--- src/rtl/ult_pkg.sv ---
// ult_pkg: shared definitions for the HC-SR04 ultrasonic ranger.
//   ult_state_t : ranging FSM states
//   DIST_W      : width of the distance bus in centimetres
//   DIST_MAX    : saturation value, also reported on timeout
package ult_pkg;

    localparam int DIST_W = 9;
    localparam logic [DIST_W-1:0] DIST_MAX = 9'd511;

    typedef enum logic [2:0] {
        IDLE,
        TRIG,
        WAIT_RISE,
        MEASURE,
        DONE,
        TOUT
    } ult_state_t;

endpackage

--- src/rtl/ult_proximity.sv ---
// ult_proximity: turns distance readings into the near/far proximity flag.
//   clk, rst : system clock, synchronous active-high reset
//   upd      : one-cycle strobe, distance holds a fresh reading
//   distance : reading in centimetres (DIST_MAX means nothing in range)
//   near     : registered proximity flag
// near sets at or below NEAR_CM and clears only above NEAR_CM+HYST_CM;
// readings inside the band leave it unchanged.
// Build option ULT_HIT_FILTER_EN: near sets only after HITS consecutive near
// readings and clears only after HITS consecutive far readings; a band
// reading restarts both runs. Without the macro every reading acts alone.
module ult_proximity
    import ult_pkg::*;
#(
    parameter int NEAR_CM = 10,
    parameter int HYST_CM = 2,
    parameter int HITS    = 3
) (
    input  logic              clk,
    input  logic              rst,
    input  logic              upd,
    input  logic [DIST_W-1:0] distance,
    output logic              near
);

    localparam logic [31:0] NEAR_LIM = 32'(NEAR_CM);
    localparam logic [31:0] FAR_LIM  = 32'(NEAR_CM + HYST_CM);

`ifdef ULT_HIT_FILTER_EN
    localparam bit FILTER_BUILD = 1'b1;
`else
    localparam bit FILTER_BUILD = 1'b0;
`endif
    // A filter of one hit is exactly the single-reading rule, so the run
    // counters only exist when they can change behaviour.
    localparam bit USE_FILTER = FILTER_BUILD && (HITS > 1);

    logic is_near;
    logic is_far;

    assign is_near = (32'(distance) <= NEAR_LIM);
    assign is_far  = (32'(distance) >  FAR_LIM);

    if (USE_FILTER) begin : g_filter
        localparam int RUN_W = $clog2(HITS + 1);
        localparam logic [RUN_W-1:0] RUN_MAX  = RUN_W'(HITS);
        localparam logic [RUN_W-1:0] RUN_LAST = RUN_W'(HITS - 1);

        logic [RUN_W-1:0] near_run;
        logic [RUN_W-1:0] far_run;

        always_ff @(posedge clk) begin
            if (rst) begin
                near_run <= '0;
                far_run  <= '0;
                near     <= 1'b0;
            end else if (upd) begin
                if (is_near) begin
                    far_run <= '0;
                    if (near_run != RUN_MAX) near_run <= near_run + RUN_W'(1);
                    // this reading completes the run of HITS
                    if (near_run >= RUN_LAST) near <= 1'b1;
                end else if (is_far) begin
                    near_run <= '0;
                    if (far_run != RUN_MAX) far_run <= far_run + RUN_W'(1);
                    if (far_run >= RUN_LAST) near <= 1'b0;
                end else begin
                    near_run <= '0;
                    far_run  <= '0;
                end
            end
        end
    end else begin : g_single
        always_ff @(posedge clk) begin
            if (rst) begin
                near <= 1'b0;
            end else if (upd) begin
                if (is_near)     near <= 1'b1;
                else if (is_far) near <= 1'b0;
            end
        end
    end

endmodule

--- src/rtl/ultrasonic_ranger.sv ---
// ultrasonic_ranger: HC-SR04 controller. Fires trig once per period, times
// the echo pulse and reports the distance in centimetres plus a proximity
// flag for the tamagotchi FSM.
//   clk, rst    : system clock, synchronous active-high reset
//   echo        : sensor echo, asynchronous to clk
//   trig        : trigger pulse, high for TRIG_CYCLES
//   distance_cm : last reading, saturates at 511, 511 after a timeout
//   dist_valid  : one-cycle strobe, distance_cm was just updated
//   timeout_o   : one-cycle strobe alongside dist_valid when no valid echo
//   sens_ult    : proximity flag (hysteresis in ult_proximity)
//   led1        : copy of sens_ult
// Build option ULT_HIT_FILTER_EN enables the consecutive-hit filter inside
// ult_proximity.
// Result strobe: dist_valid is a pure one-cycle strobe with no ready/back-
// pressure; distance_cm and timeout_o are valid in that cycle and
// distance_cm then holds until the next strobe. The FSM state is kept in the
// named signal 'state' for observation.
module ultrasonic_ranger
    import ult_pkg::*;
#(
    parameter int TRIG_CYCLES    = 500,
    parameter int CYC_PER_CM     = 2900,
    parameter int PERIOD_CYCLES  = 3_000_000,
    parameter int TIMEOUT_CYCLES = 1_500_000,
    parameter int NEAR_CM        = 10,
    parameter int HYST_CM        = 2,
    parameter int HITS           = 3
) (
    input  logic              clk,
    input  logic              rst,
    input  logic              echo,
    output logic              trig,
    output logic [DIST_W-1:0] distance_cm,
    output logic              dist_valid,
    output logic              timeout_o,
    output logic              sens_ult,
    output logic              led1
);

    localparam int PER_W   = $clog2(PERIOD_CYCLES);
    localparam int TMR_MAX = (TRIG_CYCLES > TIMEOUT_CYCLES) ? TRIG_CYCLES : TIMEOUT_CYCLES;
    localparam int TMR_W   = $clog2(TMR_MAX + 1);
    localparam int SUB_W   = (CYC_PER_CM > 1) ? $clog2(CYC_PER_CM) : 1;

    localparam logic [PER_W-1:0] PER_LAST  = PER_W'(PERIOD_CYCLES - 1);
    localparam logic [TMR_W-1:0] TRIG_LAST = TMR_W'(TRIG_CYCLES - 1);
    localparam logic [TMR_W-1:0] TOUT_LAST = TMR_W'(TIMEOUT_CYCLES - 1);
    localparam logic [TMR_W-1:0] TOUT_LIM  = TMR_W'(TIMEOUT_CYCLES);
    localparam logic [SUB_W-1:0] SUB_LAST  = SUB_W'(CYC_PER_CM - 1);

    ult_state_t        state;
    logic              echo_m;
    logic              echo_s;
    logic [PER_W-1:0]  period_cnt;
    logic              start;
    logic [TMR_W-1:0]  tmr;
    logic [SUB_W-1:0]  sub_cnt;
    logic [DIST_W-1:0] cm_cnt;
    logic [SUB_W-1:0]  sub_base;
    logic [DIST_W-1:0] cm_base;
    logic [SUB_W-1:0]  sub_next;
    logic [DIST_W-1:0] cm_next;
    logic              prox_near;

    // Two-flop synchroniser for the asynchronous echo
    always_ff @(posedge clk) begin
        if (rst) begin
            echo_m <= 1'b0;
            echo_s <= 1'b0;
        end else begin
            echo_m <= echo;
            echo_s <= echo_m;
        end
    end

    // Free-running period counter; start pulses on the wrap
    always_ff @(posedge clk) begin
        if (rst)                     period_cnt <= '0;
        else if (period_cnt == PER_LAST) period_cnt <= '0;
        else                         period_cnt <= period_cnt + PER_W'(1);
    end

    assign start = (period_cnt == PER_LAST);

    // One echo-high sample advances the cm timebase. The sample that moves
    // WAIT_RISE into MEASURE counts too, so an echo of N cycles gives
    // floor(N / CYC_PER_CM) cm.
    always_comb begin
        sub_base = (state == MEASURE) ? sub_cnt : '0;
        cm_base  = (state == MEASURE) ? cm_cnt  : '0;
        sub_next = sub_base + SUB_W'(1);
        cm_next  = cm_base;
        if (sub_base == SUB_LAST) begin
            sub_next = '0;
            if (cm_base != DIST_MAX) cm_next = cm_base + DIST_W'(1);
        end
    end

    // tmr: trigger width in TRIG, rise wait in WAIT_RISE, echo width in MEASURE
    always_ff @(posedge clk) begin
        if (rst) begin
            state       <= IDLE;
            trig        <= 1'b0;
            distance_cm <= DIST_MAX;
            dist_valid  <= 1'b0;
            timeout_o   <= 1'b0;
            tmr         <= '0;
            sub_cnt     <= '0;
            cm_cnt      <= '0;
        end else begin
            dist_valid <= 1'b0;
            timeout_o  <= 1'b0;
            case (state)
                IDLE: begin
                    // a start seen in any other state is simply dropped
                    if (start) begin
                        state <= TRIG;
                        trig  <= 1'b1;
                        tmr   <= '0;
                    end
                end
                TRIG: begin
                    if (tmr == TRIG_LAST) begin
                        state <= WAIT_RISE;
                        trig  <= 1'b0;
                        tmr   <= '0;
                    end else begin
                        tmr <= tmr + TMR_W'(1);
                    end
                end
                WAIT_RISE: begin
                    if (echo_s) begin
                        state   <= MEASURE;
                        sub_cnt <= sub_next;
                        cm_cnt  <= cm_next;
                        tmr     <= TMR_W'(1);
                    end else if (tmr == TOUT_LAST) begin
                        state       <= TOUT;
                        distance_cm <= DIST_MAX;
                        dist_valid  <= 1'b1;
                        timeout_o   <= 1'b1;
                    end else begin
                        tmr <= tmr + TMR_W'(1);
                    end
                end
                MEASURE: begin
                    if (!echo_s) begin
                        state       <= DONE;
                        distance_cm <= cm_cnt;
                        dist_valid  <= 1'b1;
                    end else if (tmr == TOUT_LIM) begin
                        state       <= TOUT;
                        distance_cm <= DIST_MAX;
                        dist_valid  <= 1'b1;
                        timeout_o   <= 1'b1;
                    end else begin
                        sub_cnt <= sub_next;
                        cm_cnt  <= cm_next;
                        tmr     <= tmr + TMR_W'(1);
                    end
                end
                DONE:    state <= IDLE;
                TOUT:    state <= IDLE;
                default: state <= IDLE;
            endcase
        end
    end

    // dist_valid is high during DONE/TOUT, so sens_ult moves the cycle after
    ult_proximity #(
        .NEAR_CM (NEAR_CM),
        .HYST_CM (HYST_CM),
        .HITS    (HITS)
    ) u_proximity (
        .clk      (clk),
        .rst      (rst),
        .upd      (dist_valid),
        .distance (distance_cm),
        .near     (prox_near)
    );

    assign sens_ult = prox_near;
    assign led1     = prox_near;

endmodule

--- config.mk ---
export PLATFORM = ihp-sg13g2
export DESIGN_NAME = ultrasonic_ranger
export DESIGN_NICKNAME = d
export VERILOG_FILES = /design/src/rtl/ult_pkg.sv /design/src/rtl/ult_proximity.sv /design/src/rtl/ultrasonic_ranger.sv
export SDC_FILE = /design/constraint.sdc
export NUM_CORES = 1
export LEC_CHECK = 0
export BUFFER_PORTS_ARGS = -buffer_cell sg13g2_buf_2
export CORE_MARGIN = 20
export CORE_UTILIZATION = 62
export CTS_CLUSTER_DIAMETER = 40
export DETAILED_ROUTE_END_ITERATION = 8
export GPL_TIMING_DRIVEN = 0
export PLACE_DENSITY = 0.85
export SYNTH_ARGS = -nofsm -noshare
export SYNTH_HDL_FRONTEND = slang
export SYNTH_SLANG_ARGS = --single-unit
--- constraint.sdc ---
create_clock -name clk -period 1.63 [get_ports clk]
set_clock_uncertainty 0.05 [all_clocks]
set_input_delay 0.0815 -clock clk [delete_from_list [all_inputs] [get_ports clk]]
set_output_delay 0.0815 -clock clk [all_outputs]
set_load 0.05 [all_outputs]
# ---- Yosys cells after proc, flatten, opt, wreduce, memory -nomap -nowiden
# Cells that the tools add are included.
dict set report word_totals {
  ff_bits 82
  out_inout_bits 14
}
dict set report op_classes {
  add_sub_neg 4
  order_cmp 2
  n_eq_ne 19
  mux 44
  n_reduce_logical 12
}
# operator count
set ops {}
lappend ops {{21-bit two-way mux} 6}
lappend ops {{9-bit two-way mux} 10}
lappend ops {{21-bit case mux with 4 select lines} 1}
lappend ops {{12-bit two-way mux} 5}
lappend ops {{21-bit equality test, second input constant} 2}
lappend ops {{9-bit case mux with 2 select lines} 2}
lappend ops {{12-bit case mux with 2 select lines} 1}
lappend ops {{22-bit by 1-bit adder with 22-bit output, second input constant} 1}
lappend ops {{22-bit equality test, second input constant} 1}
lappend ops {{21-bit by 1-bit adder with 21-bit output, second input constant} 1}
lappend ops {{21-bit by 9-bit equality test with 1-bit output, second input constant} 1}
lappend ops {{3-bit two-way mux} 6}
lappend ops {{2-bit inequality test, second input constant} 7}
lappend ops {{12-bit by 1-bit adder with 12-bit output, second input constant} 1}
lappend ops {{12-bit equality test, second input constant} 1}
lappend ops {{3-bit case mux with 4 select lines} 1}
lappend ops {{4-bit AND reduction} 3}
lappend ops {{9-bit by 1-bit adder with 9-bit output, second input constant} 1}
lappend ops {{9-bit by 4-bit greater-than comparator with 1-bit output, second input constant} 1}
lappend ops {{9-bit by 4-bit <= comparator with 1-bit output, second input constant} 1}
lappend ops {{1-bit two-way mux} 9}
lappend ops {{9-bit inequality test, second input constant} 1}
lappend ops {{3-bit by 2-bit equality test with 1-bit output, second input constant} 2}
lappend ops {{3-bit inequality test, second input constant} 2}
lappend ops {{10 further kinds} 14}

# ---- Depth between registers and ports, before layout
# Gate-level depths: netlist of run 1.
dict set report depth {
  ltp_word 8
  ltp_mapped 10
}

# ---- Hierarchy
# From an unflattened synthesis of run 1, not the netlist that was laid out.
dict set report hier_totals {
  cells_unflattened 582
  hier_area_um2 8863.3
}
# module n_inst cells_per_inst area_each_um2 seq_area_each_um2
set by_module_without_submodules {}
lappend by_module_without_submodules {ultrasonic_ranger 1 567 8680.1 3968.1}
lappend by_module_without_submodules {ult_proximity 1 15 183.3 49.0}

# ---- Worst setup path before layout of run 1
# No wires, ideal clock.
dict set report synth_timing {
  path_type {register -> register}
  start {register period_cnt[1]}
  end {register tmr[4]}
  setup_time_ns 0.119
  t_arrival_ns 1.241
  required_ns 1.461
  slack_ns 0.220
  stages_incl_launch_ff 9
  path_buffers 2
  synth_period_minus_slack_ns 1.410
  cell_sequence {dfrbpq_1 -> nand4_1 -> buf_4 -> nor2_2 -> nand3_1 -> a221oi_1 -> buf_4 -> mux2_2 -> or2_1}
}
dict set report synth_via {
  elab_chain_len 3
}
# item line_no
set synth_rtl {}
lappend synth_rtl {{start: declaration} ultrasonic_ranger.sv:54} ;# logic [PER_W-1:0] period_cnt;
lappend synth_rtl {{start signal: assignment} ultrasonic_ranger.sv:80} ;# else period_cnt <= period_cnt + PER_W'(1);
lappend synth_rtl {{22-bit equality test} ultrasonic_ranger.sv:83} ;# assign start = (period_cnt == PER_LAST);
lappend synth_rtl {{2-bit inequality test (no source line)} n/a}
lappend synth_rtl {{5-bit AND reduction (no source line)} n/a}
lappend synth_rtl {{end signal: assignment} ultrasonic_ranger.sv:128} ;# tmr <= tmr + TMR_W'(1);
lappend synth_rtl {{end signal: assignment} ultrasonic_ranger.sv:143} ;# tmr <= tmr + TMR_W'(1);
lappend synth_rtl {{end signal: assignment} ultrasonic_ranger.sv:159} ;# tmr <= tmr + TMR_W'(1);
lappend synth_rtl {{end: declaration} ultrasonic_ranger.sv:56} ;# logic [TMR_W-1:0] tmr;
# No other way between the ends.
# A chain may end at the register's enable or synchronous reset.

# ---- Worst setup path after layout of run 1
dict set report layout_timing {
  start {register period_cnt[0]}
  end {register period_cnt[21]}
}
dict set report layout_via {
  elab_chain_len 2
}
# item
set layout_rtl {}
lappend layout_rtl {{parallel branches: the longest is 2 deep, another holds 22-bit by 1-bit adder with 22-bit output}}
# Several ways; the timed one is not identified.

==> impl_summary.md, run 1 <==
CTS
TritonCTS built the clock tree. The total clock buffers created by CTS is 17. In this run the clock root is driven by a sg13g2_buf_4. The register clock-pin slew on the reported worst setup and hold paths is 0.04 ns.

The clock net in this run drives a total of 82 sinks. CTS built an H-tree with a depth of 4. The number of buffers on the longest clock path is 2. Clock latency on the worst-skew pair, taken at its later pin, is 0.34 ns.

Cells and area
The filler cell count in the final layout is 482. The area occupied by multi-input gates is 0.00417 mm². The share of cells above drive strength 1 is 14.9%. The area added between synthesis and finish is 25.0%. In the final layout, flip-flops and latches occupy 0.00405 mm². The number of antenna diodes in the final layout is 0.

The count of placed standard cells in the final layout, fillers left out is 804. Cells fill 82.1% of the core in the end. The most common cell after layout, fill and taps aside is sg13g2_buf_1. The final net count is 795.

The library cells used most frequently in the layout, excluding fill and tap cells, are sg13g2_buf_1, sg13g2_tiehi, sg13g2_nor2_1, sg13g2_dfrbpq_1, sg13g2_inv_1.

Worst setup path
STA classifies the critical path endpoint as a flip-flop. Data on the critical path is required at its endpoint by 1.80 ns. Across all register-to-register paths, the minimum setup slack is -0.03 ns. The depth of the worst register-to-register path is 9. The worst setup path is launched from a flip-flop. In this run the critical register-to-register path is captured at period_cnt[21].

Following the worst setup path forward leads to its endpoint at period_cnt[21]. The biggest fanout along the worst timing path is 7. In this run the worst setup path begins at period_cnt[0]. The worst setup path is of the flip-flop to flip-flop kind. For the worst setup path, the data arrival time is 1.83 ns. The worst register-to-register path begins at period_cnt[0].

Yosys
Of the total synthesized cell area, the portion taken by AND, OR, NAND and NOR gates is 31.6%. In this run, synthesis produced a sequential element count of 82. The portion of netlist area occupied by mux cells is 0.632%. In this run the mean area of a mapped cell was 15.2 µm². For this run, the number of Yosys warnings is 1. The dominant combinational cell family by area after synthesis is simple AND/OR/NAND/NOR gates. Summing the areas of all compound-gate instances in the mapped netlist gives 9.82% of the synthesized area. Synthesis handed over a netlist of 585 instances. The top-area cell type share of the netlist area is 45.1%. The count of unique library cells instantiated by Yosys is 36. The largest total area in the synthesized netlist belongs to sg13g2_dfrbpq_1.

The part of the Yosys area used for sequential elements is 45.1%. Yosys attributes the largest share of cell area to sg13g2_dfrbpq_1, sg13g2_nor2_1, sg13g2_nand2_1. The synthesized netlist devotes 4.08% of its cell area to XOR and XNOR gates. The synthesized area is 0.00890 mm².

Route
Across all layers, the routed design uses 5090 vias. The count of nets left with antenna violations once routing finished came out at 0. After detailed routing, the average wire length per cell comes to 23.7 µm.

Summed over all nets, wire length on Metal4 after detailed routing comes to 1850 µm. After detailed routing, no signal wire sits above Metal5. The DRC violations left is 0.

The detailed-route wire length is 19000 µm. The violation count after the first detailed-routing iteration is 400. Dividing the detail-routed via count by the number of cells gives 6.33.

The first-pass iteration count of the detailed router is 6. The routed length on Metal2 is 10100 µm. The length of routed Metal3 wiring is 7050 µm.

Global route
Entering global routing, the biggest net connects 17 pins. The number of global-route vias before repair was 4516. Across every metal layer, demand over resource in global routing totals 8.99%. The first global-routing pass estimated 27700 µm of wire.

The number of antenna violations at the first check in global routing is 0. The residual overflow from global routing is 0.

Die
The floorplan step defined a die boundary enclosing 0.0255 mm². 17 I/O pins were placed. The height of the die is 160 µm. The standard cell core area is 0.0136 mm². The tapcell count is 0. From left edge to right edge, the die measures 160 µm. The initial core utilization is 65.7%. The floorplan has 30 rows.

Run status
The final reports fail on max-fanout violations, negative setup slack. The flow ran to the end, but the final reports show violations.

Timing
Setup violations remaining at the end of the flow were counted as 1. The final setup slack of the worst path is -0.0323 ns. The max-slew violation count is 0.

The max-slew headroom at the worst pin is 87.8%. Setup repair after global routing could not meet its margin everywhere. Summed over all failing endpoints, the final setup total negative slack is -0.0323 ns. The transition time at the pin with the least slew margin is 0.307 ns. The final critical-path required period is 1.66 ns. The number of max-fanout violations in the final report was 1.

The portion of the clock cycle consumed by the worst path in the final layout is 102%. For this run, the top clock speed supported by timing is 602 MHz. The final number of hold-violating endpoints is 0.

Power
The internal power is 3.74 mW. In this run the power density over the cells is 409 mW/mm². The fraction of power consumed by sequential logic is 60.5%. The analysis attributes to cell leakage a power of 232 nW.

The share of power burned in combinational logic is 10.3%. The switching share of power is 17.7%. The switching power of the nets is 0.807 mW. Per report_power, the clock group accounts for 29.3% of the total. The maximum VDD drop is 14.6 mV.

Placed design
The post-placement cell count is 704. Before CTS, the worst setup slack after placement is -0.281 ns. The congestion estimate from routability-driven global placement came to 0.483. The count of input and output buffers is 15. After legalization and detailed placement, the total HPWL measured 12000 µm.

Worst hold path
The worst hold path belongs to the class primary input to flip-flop. The cell count of the worst hold path is 3.

Run
The max capacitance violation total is 0.
## layout make-up
type | count | share of cell area, %
Sequential cell | 82 | 36.4
Clock inverter | 14 | 0.685
Inverter | 46 | 2.25
Timing Repair Buffer | 112 | 9.75
Multi-Input combinational cell | 412 | 37.5
Clock buffer | 17 | 3.52
Buffer | 39 | 4.57
Tie cell | 82 | 5.35
## worst min path at each step
stage / slack (ns) / startpoint / endpoint
global route: 0.22 / echo / echo_m
global placement: 0.19 / echo / echo_m
floorplan: 0.12 / echo / echo_m
finish: 0.23 / echo / echo_m
CTS: 0.21 / echo / echo_m
detailed placement: 0.19 / echo / echo_m
## cells in the mapped netlist
cell / n
sg13g2_a22oi_1: 14
sg13g2_nor2b_1: 8
sg13g2_nand2_1: 50
sg13g2_nor3_1: 16
sg13g2_tiehi: 1
sg13g2_mux2_1: 2
sg13g2_xnor2_1: 11
sg13g2_o21ai_1: 28
sg13g2_buf_1: 16
sg13g2_nand3_1: 29
sg13g2_mux2_2: 1
sg13g2_or2_1: 7
sg13g2_a21oi_1: 31
sg13g2_nor2_1: 66
sg13g2_inv_1: 46
sg13g2_nor4_2: 7
sg13g2_a21o_1: 9
sg13g2_and2_1: 15
sg13g2_a221oi_1: 5
sg13g2_or3_1: 1
sg13g2_buf_2: 12
sg13g2_nor2_2: 1
sg13g2_dfrbpq_1: 82
sg13g2_and4_1: 6
sg13g2_or2_2: 1
sg13g2_nand4_1: 27
sg13g2_dlygate4sd1_1: 1
sg13g2_nand3b_1: 5
sg13g2_nand2b_1: 16
sg13g2_nor4_1: 22
sg13g2_xor2_1: 14
sg13g2_buf_4: 8
sg13g2_buf_8: 7
sg13g2_or4_1: 12
sg13g2_nand2_2: 1
sg13g2_and3_1: 7
## per-layer routing
| layer | global-route usage (%) | up-vias |
|---|---|---|
| Metal5 | 0 | - |
| Metal4 | 0.370 | 2 |
| Metal1 | - | 2421 |
| Metal2 | 24.3 | 2330 |
| Metal3 | 12.8 | 337 |
## through the flow
| step | total power, mW | hold slack (ns) | instance area [µm²] |
|---|---|---|---|
| after CTS | 4.43 | 0.210 | 10500 |
| final | 4.55 | 0.227 | 11100 |
| after detailed placement | 3.10 | 0.192 | 9790 |
| after global placement | 3.07 | 0.192 | 9630 |
| after global routing | 4.66 | 0.216 | 11100 |
| after floorplan | 3.01 | 0.122 | 9490 |
## power by group through the flow
stage	Sequential, mW	Clock [mW]	Combinational [mW]
after detailed placement	2.77	0	0.325
final	2.75	1.33	0.468
after global placement	2.77	0	0.298
after CTS	2.74	1.33	0.352
after global routing	2.75	1.41	0.494
after floorplan	2.77	0	0.243
## sequential cells by signal (all words and copies together) (netlist names)
| signal | flops |
|---|---|
| echo_m | 1 |
| trig | 1 |
| sub_cnt | 12 |
| state | 3 |
| echo_s | 1 |
| u_proximity.near | 1 |
| distance_cm | 9 |
| timeout_o | 1 |
| cm_cnt | 9 |
| period_cnt | 22 |
| tmr | 21 |
| dist_valid | 1 |
## critical path, stage by stage, from the launching register on
cell and delay, ns:
sg13g2_dfrbpq_2 0.21, sg13g2_nand4_1 0.13, sg13g2_buf_4 0.12, sg13g2_buf_8 0.08, sg13g2_nor4_2 0.28, sg13g2_and3_1 0.21, sg13g2_buf_8 0.09, sg13g2_nand4_1 0.17
sg13g2_xor2_1 0.15, sg13g2_nor2_1 0.06
## cell families after synthesis
group,after synthesis
compound gates,87
xor+xnor,25
buf+inv,90
flops,82
mux,3
other cells,1
simple gates,297
## timing repair
action	CTS	global route
endpoints found under the setup margin	45	63
setup buffers	12	60
hold buffers	2	0
endpoints found under the hold margin	2	0
pin swaps	10	37
resized for setup	29	48
No activity file was read; power rests on OpenSTA's default activity.
==> run 2: changes to the inputs <==
--- a/config.mk
+++ b/config.mk
@@ -12,6 +12,7 @@
 export DETAILED_ROUTE_END_ITERATION = 8
 export GPL_TIMING_DRIVEN = 0
 export PLACE_DENSITY = 0.85
+export SETUP_SLACK_MARGIN = 0.2
 export SYNTH_ARGS = -nofsm -noshare
 export SYNTH_HDL_FRONTEND = slang
 export SYNTH_SLANG_ARGS = --single-unit
==> impl_summary.md, run 2 (synthesized netlist as in run 1, its figures left out) <==
Timing
The count of endpoints failing setup in the final report was 29 (+28). The max-slew violation count is 0 (unchanged). The final critical-path required period came to 1.77 ns (+0.111 ns).

The portion of the clock cycle consumed by the worst path in the final layout is 109% (+6.8 points). The transition time at the pin with the least slew margin was 0.362 ns (+0.0550 ns). The final setup slack of the worst path is -0.143 ns (-0.111 ns).

The final number of hold-violating endpoints came to 0 (unchanged). The number of max-fanout violations in the final report is 1 (unchanged). Setup repair after global routing could not meet its margin everywhere.

The max-slew headroom at the worst pin is 85.6% (-2.2 points). The peak clock frequency supported by timing came to 564 MHz (-6.3%).

Worst setup path
The data arrival time at the worst-slack endpoint is 1.93 ns (+0.10 ns). The critical path endpoint category is a flip-flop. The element type at the critical path start is a flip-flop. The worst-case register-to-register setup slack is -0.14 ns (-0.11 ns). In this run the worst setup path begins at period_cnt[8]. By startpoint and endpoint, the worst setup path is classified as flip-flop to flip-flop.

The worst register-to-register path begins at period_cnt[8]. The required time reported for the critical path endpoint is 1.79 ns (about the same). The biggest fanout along the worst timing path was 8 (+1).

Die
The initial core utilization is 65.7% (unchanged). The height of the die is 160 µm (unchanged). The area of the die is 0.0255 mm² (unchanged).

The standard-cell row count came to 30 (unchanged). The tapcell count is 0 (unchanged). The standard cell core area came to 0.0136 mm² (unchanged). The overall die width is 160 µm (unchanged).

The count of pins on the block boundary was 17 (unchanged).

Placed design
The total cell area at the placement stage is 0.00979 mm² (unchanged). The count of input and output buffers is 15 (unchanged). The placer congestion estimate is 0.483 (unchanged). The worst slack at placement is -0.281 ns (unchanged).

The sum of net half-perimeters after detailed placement is 12000 µm (unchanged).

Cells and area
The number of inserted diodes came to 0 (unchanged). The area added between synthesis and finish is 37.2%. The filler cell count in the final layout came to 304 (-37%). The share of cells above drive strength 1 is 24.0% (+9.1 points). In the layout the commonest cells are sg13g2_tiehi, sg13g2_buf_1, sg13g2_dfrbpq_1, sg13g2_inv_1, sg13g2_buf_8. The largest registers in the layout are period_cnt: 22 flops, tmr: 21 flops, sub_cnt: 12 flops. The final net count is 821 (+3.3%). The flip-flop count of the largest register after layout is 22 (unchanged).

The register name with the most flops is period_cnt. The library cell used most frequently in the layout, excluding fill and tap cells, is sg13g2_tiehi. The final non-filler cell area is 0.0122 mm² (+9.7%).

Global route
The number of antenna violations at the first check in global routing is 0 (unchanged). The wire length of the first global-routing pass was 32100 µm (+16%). The number of global-route vias before repair came to 4966 (+10%).

The pin count of the biggest net entering global routing came to 17 (unchanged). The overall track demand over capacity in global routing is 10.6% (+1.7 points). The residual overflow from global routing is 0 (unchanged).

Power
The total design power is 4.78 mW (+5.1%). The leakage power summed over all cells is 213 nW (-8.5%). The maximum VDD drop is 11.6 mV (-20%).

The power per cell area is 392 mW/mm² (-4.2%).

CTS
The total clock buffers created by CTS is 17 (unchanged). TritonCTS built the clock tree. The clock latency of the later-clocked register in the worst-skew pair is 0.34 ns (about the same). The number of buffers on the longest clock path is 2 (unchanged).

The number of clock sinks seen by CTS is 82 (unchanged). The count of H-tree levels built during CTS is 4 (unchanged). The root buffer cell chosen for the clock tree is sg13g2_buf_4.

The register clock-pin slew on the reported worst setup and hold paths is 0.04 ns (about the same).

Run
The max capacitance violation total is 0 (unchanged).

Run status
The flow ran to the end, but the final reports show violations. The checks that failed: max-fanout violations, negative setup slack.

Route
The routed length on Metal2 is 12100 µm (+19%). The first-pass iteration count of the detailed router is 5 (-1). The per-cell routed wire length is 32.6 µm (+38%).

The via count is 5982 (+18%). The length of routed Metal3 wiring is 9830 µm (+39%). The DRC violations left is 0 (unchanged). The sum of Metal4 wire segment lengths after detailed routing is 5040 µm (+170%).

The violation count after the first detailed-routing iteration is 660 (+65%). The number of vias per cell after detailed routing was 7.21 (+14%). The detailed-route wire length came to 27000 µm (+42%).

The highest signal layer in the routed design is Metal5. The remaining antenna violation count was 0 (unchanged).

Worst hold path
The tightest min-delay check is of the primary input to flip-flop type. The worst hold path begins at echo.
[run 2: worst max-delay path, stage by stage, from the launching register on]
cell	delay (ns)
sg13g2_dfrbpq_1	0.22
sg13g2_nand2b_1	0.13
sg13g2_nor4_2	0.23
sg13g2_nand3_1	0.20
sg13g2_a221oi_1	0.24
sg13g2_buf_4	0.18
sg13g2_buf_8	0.09
sg13g2_buf_16	0.07
sg13g2_nand3_1	0.13
sg13g2_a21oi_2	0.11
[run 2: path summary, 6_finish.rpt]
path / to / depth (start not counted)
setup reg to reg: tmr[3] / 9
hold reg to reg: echo_s / 1
setup / recovery: tmr[3] / 9
hold / removal: echo_m / 3
[run 2: power breakdown]
group | internal (mW) | switching [mW]
registers | 2.73 | 0.0215
clock network | 0.767 | 0.601
logic | 0.369 | 0.294
total | 3.86 | 0.917
[run 2: per-stage QoR]
stage / TNS (ns) / util [%] / hold slack, ns / cells
global route: -4.27 / 90.1 / 0.201 / 830
detailed placement: -7.19 / 72.2 / 0.192 / 704
CTS: 0 / 83.7 / 0.210 / 795
floorplan: 0 / - / 0.122 / 666
global placement: -0.324 / 71.0 / 0.192 / 681
finish: -1.84 / 90.1 / 0.228 / 830
[run 2: layout make-up]
class | count | area [µm²] | area share [%]
multi-input cells | 412 | 4380 | 35.8
flip-flops and latches | 82 | 4050 | 33.2
repair buffers | 133 | 1750 | 14.3
plain buffers | 44 | 720 | 5.90
tie cells | 82 | 595 | 4.87
clock buffers | 17 | 392 | 3.21
inverters | 46 | 250 | 2.05
clock inverters | 14 | 76.2 | 0.624
[run 2: routing by layer]
layer | track usage [%] | vias up
Metal1 | - | 2485
Metal5 | 0 | -
Metal4 | 1.23 | 42
Metal2 | 29.3 | 2761
Metal3 | 14.1 | 694
[run 2: timing repair]
item,in CTS,in global routing
endpoints found under the hold margin,2,0
hold buffers,2,0
resized for setup,103,83
endpoints found under the setup margin,70,76
pin swaps,48,84
setup buffers,58,35
gates cloned,0,0
==> run 3: changes to the inputs <==
--- a/config.mk
+++ b/config.mk
@@ -13,6 +13,7 @@
 export GPL_TIMING_DRIVEN = 0
 export PLACE_DENSITY = 0.85
 export SETUP_SLACK_MARGIN = 0.2
+export SKIP_CTS_REPAIR_TIMING = 1
 export SYNTH_ARGS = -nofsm -noshare
 export SYNTH_HDL_FRONTEND = slang
 export SYNTH_SLANG_ARGS = --single-unit
==> impl_summary.md, run 3 (synthesized netlist as in run 1, its figures left out) <==
Timing
The max-slew headroom at the worst pin is 86.3% (+0.71 points). The number of max-fanout violations in the final report came to 1 (unchanged). The total negative slack for setup checks is 0 ns (+1.84 ns). The portion of the clock cycle consumed by the worst path in the final layout is 98.3% (-11 points). The peak clock frequency supported by timing is 624 MHz (+11%). The max-slew violation count is 0 (unchanged). The final critical-path required period is 1.60 ns (-0.172 ns). The final setup slack of the worst path came to 0.0281 ns (+0.172 ns). The worst-case hold slack is 0.219 ns (-0.00898 ns).

The count of endpoints failing setup in the final report is 0 (-100%). The transition time at the pin with the least slew margin was 0.344 ns (-0.0178 ns). Setup repair after global routing could not meet its margin everywhere. The final number of hold-violating endpoints came to 0 (unchanged).

Cells and area
The register area is 0.00404 mm² (-0.22%). The largest registers in the layout are period_cnt: 22 flops, tmr: 21 flops, sub_cnt: 12 flops. The core utilization of the finished layout is 86.1% (-4.0 points). The flip-flop count of the largest register after layout came to 22 (unchanged).

The share of cells above drive strength 1 is 18.2% (-5.8 points). The number of inserted diodes is 0 (unchanged). The top cell types in the final layout, fill and taps aside, are sg13g2_tiehi, sg13g2_buf_1, sg13g2_dfrbpq_1, sg13g2_nor2_1, sg13g2_inv_1.

The final non-filler cell area is 0.0117 mm² (-4.4%). The filler cell count in the final layout is 398 (+31%). Ranked by flip-flop count, first place goes to period_cnt. The area growth from synthesis to layout is 31.1%.

The library cell used most frequently in the layout, excluding fill and tap cells, is sg13g2_tiehi. The final net count is 804 (-2.1%). The area occupied by multi-input gates is 0.00425 mm² (-2.8%).

Global route
The number of antenna violations at the first check in global routing is 0 (unchanged). The Metal2 global-route usage is 23.6% (-5.7 points). The residual overflow from global routing is 0 (unchanged). The pin count of the biggest net entering global routing is 17 (unchanged). The Metal4 global-route usage is 0.212% (-1.0 points). The global-route layer with the greatest usage is Metal2.

The overall track demand over capacity in global routing was 8.80% (-1.9 points). The Metal3 global-route usage came to 12.7% (-1.4 points). The number of global-route vias before repair was 4418 (-11%).

The wire length of the first global-routing pass was 26900 µm (-16%).

Worst setup path
The worst setup path is launched from a flip-flop. The critical path endpoint category is a flip-flop. The biggest fanout along the worst timing path is 8 (unchanged). The class of the most critical setup path is flip-flop to flip-flop. The required time reported for the critical path endpoint was 1.78 ns (about the same). The data arrival time at the worst-slack endpoint is 1.76 ns (-0.17 ns).

Die
The standard cell core area is 0.0136 mm² (unchanged). The height of the die is 160 µm (unchanged). The standard-cell row count is 30 (unchanged). The tapcell count is 0 (unchanged).

The count of pins on the block boundary is 17 (unchanged). The area of the die is 0.0255 mm² (unchanged). The overall die width came to 160 µm (unchanged). The initial core utilization is 65.7% (unchanged).

Power
The maximum VDD drop is 8.74 mV (-25%). The power per cell area is 396 mW/mm² (+1.1%). The share of power burned in the clock network was 29.1% (+0.5 points). The internal power is 3.78 mW (-2.1%). The leakage power summed over all cells was 221 nW (+3.8%). The switching share of power was 18.1% (-1.1 points). The share of power burned in combinational logic is 11.5% (-2.4 points). The switching power of the nets is 0.836 mW (-8.8%). The fraction of power consumed by sequential logic is 59.4% (+1.9 points).

CTS
The clock latency of the later-clocked register in the worst-skew pair is 0.34 ns (about the same). The total clock buffers created by CTS was 17 (unchanged). The number of buffers on the longest clock path is 2 (unchanged). The count of H-tree levels built during CTS is 4 (unchanged). The clock tree from TritonCTS is built. The register clock-pin slew on the reported worst setup and hold paths is 0.04 ns (about the same).

The number of clock sinks seen by CTS is 82 (unchanged). The clock root buffer is sg13g2_buf_4.

Placed design
The worst slack at placement is -0.281 ns (unchanged). The count of input and output buffers is 15 (unchanged). The total cell area at the placement stage is 0.00979 mm² (unchanged). The placer congestion estimate was 0.483 (unchanged). The sum of net half-perimeters after detailed placement is 12000 µm (unchanged).

Route
The remaining antenna violation count came to 0 (unchanged). The per-cell routed wire length came to 26.6 µm (-18%). The violation count after the first detailed-routing iteration is 557 (-16%). The detailed-route wire length was 21600 µm (-20%). The first-pass iteration count of the detailed router is 4 (-1). The DRC violations left is 0 (unchanged).

The number of vias per cell after detailed routing is 6.63 (-8.0%). The via count came to 5391 (-9.9%).

Run status
The checks that failed: max-fanout violations. The run finished, with violations left.

Run
The max capacitance violation total came to 0 (unchanged).

Worst hold path
The path class of the tightest hold or removal check is flip-flop to flip-flop.
run 3: changes by cell type in the layout (fill, tap and decap cells not counted), sizes merged:
cell and delta:
buf -17
run 3: metal layers:
| layer | vias up | part of all wire, % | routed length (µm) |
|---|---|---|---|
| Metal5 | - | 0.31 | 66 |
| Metal3 | 422 | 38 | 8150 |
| Metal4 | 11 | 12 | 2700 |
| Metal1 | 2454 | - | - |
| Metal2 | 2504 | 49 | 10700 |
run 3: final cells by class:
| class | count | share of cell area, % |
|---|---|---|
| buffer | 44 | 5.89 |
| timing repair buffer | 116 | 11.8 |
| multi-input combinational | 412 | 36.4 |
| sequential | 82 | 34.7 |
| clock inverter | 14 | 0.653 |
| clock buffer | 17 | 3.36 |
| tie | 82 | 5.10 |
| inverter | 46 | 2.15 |
run 3: power by group through the flow:
stage,clock (mW),combinational (mW),sequential (mW)
after floorplan,0,0.243,2.77
after global placement,0,0.298,2.77
after detailed placement,0,0.325,2.77
after CTS,1.33,0.326,2.74
after global routing,1.43,0.554,2.74
final,1.35,0.529,2.74
run 3: final timing paths:
kind,from,slack [ns],to,cells past startpoint
worst max-delay path,tmr[0],0.03,tmr[15],10
worst min-delay path,echo_m,0.22,echo_s,1
worst max register to register,tmr[0],0.03,tmr[15],10
worst min register to register,echo_m,0.22,echo_s,1
run 3: per-stage QoR:
step                      power [mW]  std cells
after global routing            4.73        813
after CTS                       4.40        735
after floorplan                 3.01        666
final                           4.62        813
after detailed placement        3.10        704
after global placement          3.07        681
run 3: worst max-delay path: stages (launching register included):
cell and delay [ns]:
sg13g2_dfrbpq_1 0.25, sg13g2_and4_1 0.17, sg13g2_buf_2 0.11, sg13g2_nand2_2 0.07
sg13g2_or4_1 0.23, sg13g2_a21o_1 0.14, sg13g2_buf_8 0.09, sg13g2_buf_16 0.07
sg13g2_buf_16 0.07, sg13g2_or4_1 0.16, sg13g2_o21ai_1 0.05
